**config.mk**
```make
export PLATFORM = ihp-sg13g2
export DESIGN_NAME = alu_writeback
export DESIGN_NICKNAME = d
export VERILOG_FILES = /design/src/rtl/ezrisc_pkg.sv /design/src/rtl/alu_writeback.sv
export SDC_FILE = /design/constraint.sdc
export NUM_CORES = 1
export LEC_CHECK = 0
export BUFFER_PORTS_ARGS = -buffer_cell sg13g2_buf_2
export CORE_MARGIN = 20
export CORE_UTILIZATION = 50
export CTS_BUF_LIST = sg13g2_buf_2
export DETAILED_ROUTE_END_ITERATION = 16
export GPL_TIMING_DRIVEN = 0
export PLACE_DENSITY = 0.84
export SLEW_MARGIN = 5
export SYNTH_ARGS = -nofsm -noshare
export SYNTH_HDL_FRONTEND = slang
export SYNTH_SLANG_ARGS = --single-unit
```
**constraint.sdc**
```tcl
create_clock -name clk -period 1.6 [get_ports clk]
set_clock_uncertainty 0.2 [all_clocks]
set_input_delay 0.16 -clock clk [delete_from_list [all_inputs] [get_ports clk]]
set_output_delay 0.16 -clock clk [all_outputs]
set_load 0.01 [all_outputs]
```
**src/rtl/ezrisc_pkg.sv**
```systemverilog
// Shared ezrisc definitions: ALU control codes and the writeback FSM encoding.
package ezrisc_pkg;

    typedef enum logic [3:0] {
        AluAdd  = 4'd0,
        AluSub  = 4'd1,
        AluAnd  = 4'd2,
        AluOr   = 4'd3,
        AluXor  = 4'd4,
        AluSll  = 4'd5,
        AluSrl  = 4'd6,
        AluSra  = 4'd7,
        AluSlt  = 4'd8,
        AluSltu = 4'd9,
        AluMul  = 4'd10,
        AluMulu = 4'd11
    } alu_op_e;

    typedef enum logic [1:0] {
        StIdle = 2'd0,
        StWrLo = 2'd1,
        StWrHi = 2'd2
    } wb_state_e;

endpackage

```
**src/rtl/alu_writeback.sv**
```systemverilog
// ALU result writeback: splits a 2*DATA_W result into one or two register-file writes
// and keeps the most recent wide upper half in hi_out.
module alu_writeback
    import ezrisc_pkg::*;
#(
    parameter int unsigned DATA_W  = 32,
    parameter int unsigned RADDR_W = 5
) (
    input  logic                  clk,
    input  logic                  rst,
    input  logic                  in_valid,
    output logic                  in_ready,
    input  logic [2*DATA_W-1:0]   in_result,
    input  logic                  in_wide,
    input  logic [RADDR_W-1:0]    in_rd,
    output logic                  rf_we,
    output logic [RADDR_W-1:0]    rf_waddr,
    output logic [DATA_W-1:0]     rf_wdata,
    output logic [DATA_W-1:0]     hi_out,
    output logic                  busy
);

    localparam logic [RADDR_W-1:0] RdOne = RADDR_W'(1);

    wb_state_e             state_q, state_d;
    logic [2*DATA_W-1:0]   result_q;
    logic                  wide_q;
    logic [RADDR_W-1:0]    rd_q;
    logic [DATA_W-1:0]     hi_q;
    logic                  accept;

    // Ready depends only on state and the latched width, never on in_valid.
    always_comb begin
        in_ready = 1'b0;
        if (!rst) begin
            unique case (state_q)
                StIdle:  in_ready = 1'b1;
                StWrLo:  in_ready = !wide_q;
                StWrHi:  in_ready = 1'b1;
                default: in_ready = 1'b0;
            endcase
        end
    end

    assign accept = in_valid && in_ready;

    always_comb begin
        state_d = state_q;
        unique case (state_q)
            StIdle:  state_d = accept ? StWrLo : StIdle;
            StWrLo:  state_d = wide_q ? StWrHi : (accept ? StWrLo : StIdle);
            StWrHi:  state_d = accept ? StWrLo : StIdle;
            default: state_d = StIdle;
        endcase
    end

    always_comb begin
        rf_waddr = '0;
        rf_wdata = '0;
        unique case (state_q)
            StWrLo: begin
                rf_waddr = rd_q;
                rf_wdata = result_q[DATA_W-1:0];
            end
            StWrHi: begin
                rf_waddr = rd_q + RdOne;
                rf_wdata = result_q[2*DATA_W-1:DATA_W];
            end
            default: ;
        endcase
        // x0 is hardwired; also suppresses the rd=31 wide wrap onto x0.
        rf_we = (state_q != StIdle) && (rf_waddr != '0);
    end

    assign busy   = (state_q != StIdle);
    assign hi_out = hi_q;

    always_ff @(posedge clk) begin
        if (rst) begin
            state_q  <= StIdle;
            result_q <= '0;
            wide_q   <= 1'b0;
            rd_q     <= '0;
            hi_q     <= '0;
        end else begin
            state_q <= state_d;
            if (state_q == StWrHi) begin
                hi_q <= result_q[2*DATA_W-1:DATA_W];
            end
            // Outputs of the write in progress are already driven, so overwriting is safe.
            if (accept) begin
                result_q <= in_result;
                wide_q   <= in_wide;
                rd_q     <= in_rd;
            end
        end
    end

endmodule

```
After elaboration in Yosys (flattened, before gate mapping) --
Index checks and enable logic that the tools add are counted.
Word-level totals: bits in registers 104, bits in latches 0, bits in writable memories 0, bits in read-only memories 0, input bits 73, output and inout port bits 72, logic and storage cells 22, memories 0
Operators by class: add/subtract/negate cells 1, $mul 0, divide/modulo/power cells 0, order comparisons 0, equality and inequality tests 2, shift-type cells 0, mux-type cells 7, bitwise gates (word level) 0, reductions and logical operators 7
Operator list (count):
- 32-bit one-hot mux with 2 select lines | 1
- 5-bit one-hot mux with 2 select lines | 1
- 5-bit by 1-bit adder with 5-bit output, second input constant | 1
- 5-bit nonzero test | 1
- 2-bit one-hot mux with 2 select lines | 1
- 2-bit by 1-bit == test with 1-bit output, second input constant | 1
- 2-bit == test, second input constant | 1
- 1-bit logical AND | 2
- 2-bit logical NOT | 1
- 1-bit two-way mux | 2
- 2-bit two-way mux | 1
- 1-bit one-hot mux with 2 select lines | 1
- 2-bit nonzero test | 1
- 2-bit OR reduction | 1
- 1-bit logical NOT | 1

Depth between registers and ports, before layout --
Gate-level depths: netlist (run 1).
word-level depth 8, depth in mapped cells 6

Least setup slack after synthesis (run 1) --
No wires, ideal clock.
path kind register to output, start reg state_q[0], end out rf_wdata[10], data arrival time 691 ps, slack 549 ps, stages on the path, launching flop included 6, buffers on the path 2, cells stage by stage dfrbpq_1 > nor2b_1 > buf_2 > buf_2 > a22oi_1 > inv_1
On the way: cells in the longest elaborated chain, start to end 2
RTL lines:
- start, declared | line alu_writeback.sv:25 | wb_state_e state_q, state_d;
- start signal, assigned | line alu_writeback.sv:80 | state_q <= StIdle;
- start signal, assigned | line alu_writeback.sv:86 | state_q <= state_d;
- 2-bit == test / 2-bit by 1-bit == test with 1-bit output (equally long branches) | line alu_writeback.sv:60 | unique case (state_q)
- 32-bit one-hot mux with 2 select lines (*) | line alu_writeback.sv:60
- end, declared | line alu_writeback.sv:18 | output logic [DATA_W-1:0] rf_wdata,
Mark *: on every way between the ends. The rest lies on a longest branch, timed or not.

Worst setup path after layout (run 1) --
start reg state_q[1], end reg hi_q[26], in the netlist hi_out[26]
On the way: cells in the longest elaborated chain, start to end 1
RTL lines:
- 2-bit == test | line alu_writeback.sv:87 | if (state_q == StWrHi) begin
- end signal, assigned | line alu_writeback.sv:88 | hi_q <= result_q[2*DATA_W-1:DATA_W];
- end, declared | line alu_writeback.sv:29 | logic [DATA_W-1:0] hi_q;
Every way passes these cells. A chain may end at the register's enable or synchronous reset.

==> results of run 1 <==
-- routing by layer --
| metal | GRT usage [%] | up-vias |
|---|---|---|
| Metal1 | - | 2395 |
| Metal4 | 0.117 | 0 |
| Metal2 | 29.6 | 2225 |
| Metal3 | 13.1 | 183 |
| Metal5 | 0 | - |
-- Yosys cell counts --
cell / count / area share (%)
a21o_1: 1 / 0.14
a21oi_1: 32 / 3.1
a22oi_1: 32 / 3.8
and2_1: 3 / 0.30
and4_1: 1 / 0.16
buf_1: 8 / 0.63
buf_16: 7 / 3.4
buf_2: 14 / 1.4
buf_4: 6 / 0.94
buf_8: 1 / 0.26
dfrbpq_1: 104 / 55
inv_1: 34 / 2.0
mux2_1: 71 / 14
nand2_1: 68 / 5.4
nand2_2: 1 / 0.12
nand2b_1: 2 / 0.20
nand3_1: 1 / 0.098
nor2_1: 1 / 0.079
nor2b_1: 72 / 7.1
nor2b_2: 1 / 0.14
nor4_1: 1 / 0.12
o21ai_1: 8 / 0.79
or2_1: 1 / 0.098
or4_1: 1 / 0.16
tiehi: 1 / 0.079
xnor2_1: 1 / 0.16
xor2_1: 1 / 0.16
-- layout make-up --
type	count	area (sq um)
tie cells	104	755
inverters	34	189
multi-input cells	299	3350
repair buffers	295	3620
fillers	682	3820
clock inverters	8	43.5
plain buffers	35	882
clock buffers	17	154
flip-flops and latches	104	5100
-- sequential cells by signal, summed over array words and instances, names as in the netlist --
name and count:
result_q 64, hi_out 32, rd_q 5, state_q 2
wide_q 1
-- report_power, final --
part           internal (mW)  total [mW]  switching (mW)
combinational          0.443       0.698           0.255
clock                  0.224       0.795           0.571
sequential              3.63        3.70          0.0637
total                   4.30        5.19           0.890
-- metrics by stage --
step,std cells,util (%),setup slack [ps],TNS (ps),hold WS [ps]
CTS,870,74.2,-3.49,-3.49,28.3
finish,896,78.7,-113,-1000,61.9
global placement,720,62.9,323,0,84.6
detailed placement,753,64.3,-31.4,-277,91.1
global route,896,78.7,-183,-4920,35.3
floorplan,577,-,549,0,78.8
-- cell families after synthesis --
group,count (synthesis),synth area share (%)
AOI/OAI and AO/OA,73,7.84
muxes,71,14.0
DFF,104,55.3
buffers and inverters,70,8.66
xor gates and xnor gates,2,0.315
other,1,0.0787
and+or+nand+nor,153,13.9
-- worst paths after layout --
check                                               end
worst min register to register   hi_out[2]$_SDFFE_PP0P_
worst min-delay path             hi_out[1]$_SDFFE_PP0P_
worst max-delay path            hi_out[26]$_SDFFE_PP0P_
worst max register to register  hi_out[26]$_SDFFE_PP0P_
-- what timing repair did --
action,CTS,global route
hold buffers,76,2
endpoints found under the setup margin,38,50
resized for setup,36,56
setup buffers,16,29
pin swaps,2,38
endpoints found under the hold margin,73,3
-- tightest hold or removal path, cell delays in order --
cell,delay (ps)
buf_4,70
buf_2,70
buf_1,200
a21oi_1,70
==> flow_summary.ini, run 1 <==
[worst_setup_path]
crit_top_cell = buf_1
start_kind = flip-flop
worst-path-buf-inv = 11
critPathKind = reg -> reg
crit_required_ps = 1620
critPathMaxStageDelay_ps = 240
cpMaxStageDelayCell = dfrbpq_2
crit_cells = 14
reg2reg_slack_ps = -110
arrival_ps = 1740
crit_fanout = 5
cp_top_family = buffers and inverters
worstPathCellList = nor2b_2 > buf_1 > buf_2 > buf_1 > buf_1 > buf_1 > buf_1 > buf_1 > buf_1 > buf_1 > buf_1 > buf_2 > nand2_1 > a21oi_1
ff2ff_path_depth = 14
reg2reg_from = state_q[1]$_SDFF_PP0_
crit_path_start = state_q[1]$_SDFF_PP0_
cp-end-kind = flip-flop

[drt]
vias = 4803
wirelength_mm = 25.3
highest_layer = Metal4
wl_metal4_mm = 1.35
wl_metal3_mm = 8.85
drc = 0
metal2Wirelength_mm = 15.1
ant_nets = 0
viasPerCell = 5.36
wl_per_cell_um = 28.2
firstDrtPassIters = 4
drtIter0Drc = 305

[clock_tree]
cts_tree = built
cts_max_level = 4
clk_pin_slew_ps = 90
cts_buffers = 17
insertion_delay_ps = 350
clkSinkCount = 104
cts_buffer_depth = 2
ctsRootBufferMaster = buf_2

[timing]
fin_crit_ps = 1710
period_share_pct = 107
drv_fanout = 1
layout_setup_ws_ps = -113
slew_viol_final = 0
setup_viol = 30
max_slew.worst_pin.slew_ps = 278
hold_violations = 0
max_slew_margin_pct = 88.9
fmax_mhz = 584
grt_setup_unrepaired = yes

[placed_design]
gp_congestion = 0.541
placed_area_sq_um = 11500
numPortBuffers = 143
dp_hpwl_mm = 17.6

[final_layout]
num_antenna_cells = 0
design_area_sq_um = 14100
layout_common_cells = buf_2, tiehi, dfrbpq_1
area_delta_synth_final_pct = 52.7
drive_above_1_share_pct = 25.0
final_common_cell = buf_2
layout.nets = 963

[logic_synthesis]
synth_cells = 474
ys_warn_count = 1
synth_seq_cells = 104
synth_cell_types = 27
synth.yosys.seq_area_share_pct = 55.3
syn_avg_cell_area_sq_um = 19.5
mappedNetlistArea_sq_um = 9220

[floorplan]
io_pins = 145
core_area_sq_um = 17900
rows = 35
dieWidth_um = 176
taps = 0
dieHeight_um = 176
die_area_sq_um = 30900
initial_utilization_pct = 51.5

[pwr]
p_per_area_nw_per_um2 = 369
p_leak_nw = 378
power_mw = 5.19
ir_drop_mv = 4.23

[min_path]
hp-class = in -> reg
min_from = rst
whs_path_depth = 4

[global_routing]
antenna_found_initial = 0
grt_overflow = 0
grt_pass1_vias = 4661
grt_max_degree = 17
track_usage_pct = 10.2
grt_pass1_wl_mm = 34.8

[status]
failed_checks = max-fanout violations, negative setup slack
status = finished, violations left

[run]
cap_violations = 0
(Power assumes the default switching activity.)
==> inputs of run 2 (changes only) <==
--- a/config.mk
+++ b/config.mk
@@ -16,3 +16,4 @@
 export SYNTH_ARGS = -nofsm -noshare
 export SYNTH_HDL_FRONTEND = slang
 export SYNTH_SLANG_ARGS = --single-unit
+export TNS_END_PERCENT = 5
==> flow_summary.ini, run 2 (synthesized netlist as in run 1, its figures left out) <==
[clock_tree]
cts_max_level = 4
clk_pin_slew_ps = 100
clkSinkCount = 104
insertion_delay_ps = 350
cts_buffers = 17
cts_tree = built
ctsRootBufferMaster = buf_2
cts_buffer_depth = 2

[run]
cap_violations = 0

[timing]
fmax_mhz = 600
finalHoldWorstSlack_ps = 62.3
max_slew_margin_pct = 91.3
drv_fanout = 1
setup_viol = 25
period_share_pct = 104
setup_tns_ps = -508
fin_crit_ps = 1670
hold_violations = 0
grt_setup_unrepaired = yes
max_slew.worst_pin.slew_ps = 217
layout_setup_ws_ps = -66.4
slew_viol_final = 0

[min_path]
min_from = rst
hp-class = in -> reg

[pwr]
switching_share_pct = 17.1
power.share.clock_pct = 15.4
ir_drop_mv = 4.29
combPwrFrac_pct = 13.3
p_per_area_nw_per_um2 = 375
p_sw_mw = 0.887
intPower_mw = 4.29
seq_power_share_pct = 71.3
p_leak_nw = 383

[worst_setup_path]
worstPathCellList = buf_2 > nor2b_1 > buf_2 > buf_8 > buf_8 > buf_16 > a22oi_1 > inv_1 > buf_2
crit_fanout = 8
crit_top_cell = buf_2
cpMaxStageDelayCell = dfrbpq_2
cp-end-kind = output pin
critPathMaxStageDelay_ps = 230
reg2reg_slack_ps = 30
crit_path_start = state_q[1]$_SDFF_PP0_
crit_required_ps = 1240
start_kind = flip-flop
reg2reg_from = state_q[1]$_SDFF_PP0_
arrival_ps = 1310
critPathKind = reg -> out

[floorplan]
core_area_sq_um = 17900
dieHeight_um = 176
die_area_sq_um = 30900
rows = 35
io_pins = 145
taps = 0
initial_utilization_pct = 51.5
dieWidth_um = 176

[drt]
drtIter0Drc = 274
wirelength_mm = 24.7
firstDrtPassIters = 4
ant_nets = 0
viasPerCell = 5.44
drc = 0
wl_per_cell_um = 28.1
vias = 4779

[final_layout]
layout.nets = 946
seq_area_sq_um = 5100
regMostFlops = result_q
drive_above_1_share_pct = 25.4
multi_input_area_sq_um = 3340
final_common_cell = buf_2
area_delta_synth_final_pct = 49.8
fillerInstances = 712
num_antenna_cells = 0
layout_common_cells = buf_2, tiehi, dfrbpq_1
largest_reg_flops = 64

[placed_design]
numPortBuffers = 143
dp_hpwl_mm = 17.6
gp_congestion = 0.541

[global_routing]
grt_max_degree = 17
grt_pass1_wl_mm = 34.9
grt_overflow = 0
grt_pass1_vias = 4654
antenna_found_initial = 0
track_usage_pct = 10.2

[status]
status = finished, violations left
failed_checks = max-fanout violations, negative setup slack
[run 2: cell types whose count changed in the layout (fill, tap and decap cells not counted), moves of 2 or more]
cell,delta
buf_16,-5
dlygate4sd2_1,+3
buf_1,-21
buf_4,+2
buf_2,+4
[run 2: final cells by class]
class | count | area share [%]
buffer | 36 | 5.78
inverter | 34 | 1.35
timing repair buffer | 277 | 24.9
clock inverter | 8 | 0.315
sequential | 104 | 36.9
multi-input combinational | 299 | 24.2
tie | 104 | 5.47
clock buffer | 17 | 1.12
[run 2: layer usage]
| layer | vias to the layer above | track usage [%] | part of all wire (%) | wire, um |
|---|---|---|---|---|
| Metal3 | 209 | 13.1 | 35 | 8760 |
| Metal4 | 2 | 0.425 | 5.5 | 1370 |
| Metal1 | 2356 | - | - | - |
| Metal5 | - | 0 | 0.040 | 10 |
| Metal2 | 2212 | 29.4 | 59 | 14600 |
[run 2: path summary, 6_finish.rpt]
| kind | cells past startpoint | endpoint |
|---|---|---|
| min reg2reg | 2 | hi_out[2]$_SDFFE_PP0P_ |
| min | 4 | hi_out[1]$_SDFFE_PP0P_ |
| max reg2reg | 10 | rd_q[0]$_SDFFE_PP0P_ |
| max | 9 | rf_wdata[25] |
[run 2: repair_timing]
action	CTS	global route
setup buffers	14	9
endpoints found under the setup margin	38	50
gates resized for setup	36	45
hold endpoints to repair	73	1
hold buffers	76	2
pin swaps	2	21
[run 2: power groups by stage]
stage	combinational (mW)	clock, mW	sequential [mW]
5_1_grt	0.729	0.895	3.70
2_1_floorplan	0.319	0	3.75
3_3_place_gp	0.443	0	3.77
6_report	0.687	0.799	3.70
3_5_place_dp	0.477	0	3.77
4_1_cts	0.620	0.791	3.69
[run 2: critical path, delay by kind of cell (launching register included)]
kind | cells | cell delay (ps)
AO/OA/AOI/OAI | 1 | 110
buffers and inverters | 7 | 560
flip-flops | 1 | 230
AND/OR/NAND/NOR | 1 | 40
[run 2: per-stage QoR]
| step | cell area (sq um) | utilization [%] | setup slack [ps] | power, mW | std cells |
|---|---|---|---|---|---|
| CTS | 13300 | 74.2 | -3.49 | 5.10 | 868 |
| global route | 13800 | 77.1 | -169 | 5.32 | 879 |
| floorplan | 9970 | - | 549 | 4.07 | 577 |
| global placement | 11300 | 62.9 | 323 | 4.21 | 720 |
| finish | 13800 | 77.1 | -66.4 | 5.18 | 879 |
| detailed placement | 11500 | 64.3 | -31.4 | 4.25 | 753 |
==> inputs of run 3 (changes only) <==
--- a/config.mk
+++ b/config.mk
@@ -12,6 +12,7 @@
 export DETAILED_ROUTE_END_ITERATION = 16
 export GPL_TIMING_DRIVEN = 0
 export PLACE_DENSITY = 0.84
+export SETUP_SLACK_MARGIN = 0.2
 export SLEW_MARGIN = 5
 export SYNTH_ARGS = -nofsm -noshare
 export SYNTH_HDL_FRONTEND = slang
==> flow_summary.ini, run 3 (synthesized netlist as in run 1, its figures left out) <==
[final_layout]
layout_common_cells = buf_2, tiehi, dfrbpq_1
design_area_sq_um = 14000
final_common_cell = buf_2
layout.nets = 946
regMostFlops = result_q
instances_no_fill = 879
largest_reg_flops = 64
area_delta_synth_final_pct = 52.3
num_antenna_cells = 0
drive_above_1_share_pct = 27.3

[run]
cap_violations = 0

[timing]
fmax_mhz = 605
period_share_pct = 103
fin_crit_ps = 1650
max_slew_margin_pct = 89.5
hold_violations = 0
slew_viol_final = 0
setup_tns_ps = -79.2
grt_setup_unrepaired = yes
finalHoldWorstSlack_ps = 42.2
drv_fanout = 1
max_slew.worst_pin.slew_ps = 263
layout_setup_ws_ps = -51.9
setup_viol = 5

[drt]
vias = 4666
viasPerCell = 5.31
wl_per_cell_um = 28.0
drtIter0Drc = 246
wirelength_mm = 24.6
firstDrtPassIters = 4
drc = 0
ant_nets = 0

[worst_setup_path]
critPathKind = reg -> out
start_kind = flip-flop
crit_required_ps = 1240
crit_fanout = 5
reg2reg_slack_ps = 100
cp-end-kind = output pin
arrival_ps = 1290

[clock_tree]
cts_buffer_depth = 2
clk_pin_slew_ps = 90
ctsRootBufferMaster = buf_2
cts_buffers = 17
clkSinkCount = 104
cts_max_level = 4
insertion_delay_ps = 340
cts_tree = built

[floorplan]
dieHeight_um = 176
initial_utilization_pct = 51.5
core_area_sq_um = 17900
die_area_sq_um = 30900
io_pins = 145
rows = 35
dieWidth_um = 176
taps = 0

[global_routing]
antenna_found_initial = 0
grt_pass1_wl_mm = 35.0
track_usage_pct = 10.2
grt_util_metal3_pct = 13.4
busiest_layer = Metal2
metal2_usage_pct = 29.2
grt_overflow = 0
use_metal4_pct = 0.264
grt_pass1_vias = 4690
grt_max_degree = 17

[placed_design]
gp_congestion = 0.541
dp_hpwl_mm = 17.6
placed_cells_incl_taps = 753
placed_area_sq_um = 11500
numPortBuffers = 143

[pwr]
ir_drop_mv = 5.14
p_per_area_nw_per_um2 = 369
p_leak_nw = 377

[min_path]
hp-class = in -> reg

[status]
failed_checks = max-fanout violations, negative setup slack
status = finished, violations left
run 3: cell types whose count changed in the layout (fill, tap and decap cells not counted), moves of 2 or more:
cell,before,now
buf_8,12,16
buf_2,176,174
a21oi_2,0,8
a21oi_1,32,24
nand2_2,1,6
buf_16,19,23
dlygate4sd2_1,3,0
nand2_1,68,63
run 3: worst max-delay path: stages (launching register included):
cell and delay [ps]:
dfrbpq_2 220, buf_1 80, buf_1 70, nand2b_1 80
buf_4 110, buf_16 70, o21ai_1 90, a21o_1 130
buf_2 90
run 3: metrics by stage:
step | setup slack [ps] | power (mW) | utilization [%]
2_1_floorplan | 549 | 4.07 | -
5_1_grt | -164 | 5.32 | 78.4
6_report | -51.9 | 5.18 | 78.4
3_5_place_dp | -31.4 | 4.25 | 64.3
3_3_place_gp | 323 | 4.21 | 62.9
4_1_cts | 14.7 | 5.11 | 74.9
run 3: where the power goes:
group          internal, mW  switching (mW)
clock network         0.224           0.555
logic                 0.448           0.252
registers              3.64          0.0624
run 3: metal layers:
layer   wire [um]  up-vias  part of all wire (%)
Metal5          0        -                     0
Metal2      14400     2126                    58
Metal1          -     2353                     -
Metal4       1320        0                   5.4
Metal3       8890      187                    36
run 3: final timing paths:
kind	start	to	cells past startpoint
worst max-delay path	state_q[1]$_SDFF_PP0_	rf_waddr[4]	8
worst min-delay path	in_valid	state_q[0]$_SDFF_PP0_	6
worst max register to register	state_q[1]$_SDFF_PP0_	hi_out[14]$_SDFFE_PP0P_	13
worst min register to register	hi_out[2]$_SDFFE_PP0P_	hi_out[2]$_SDFFE_PP0P_	2
run 3: cell type report:
class	count	area [sq um]
timing repair buffer	277	3550
multi-input combinational	299	3400
clock buffer	17	154
sequential	104	5100
fill	692	3860
buffer	36	858
inverter	34	187
tie	104	755
clock inverter	8	43.5
run 3: timing repair:
item / in CTS / in global routing
setup buffers: 22 / 5
hold buffers: 72 / 1
gates resized for setup: 43 / 74
pin swaps: 5 / 36
hold endpoints to repair: 73 / 1
setup endpoints to repair: 106 / 119
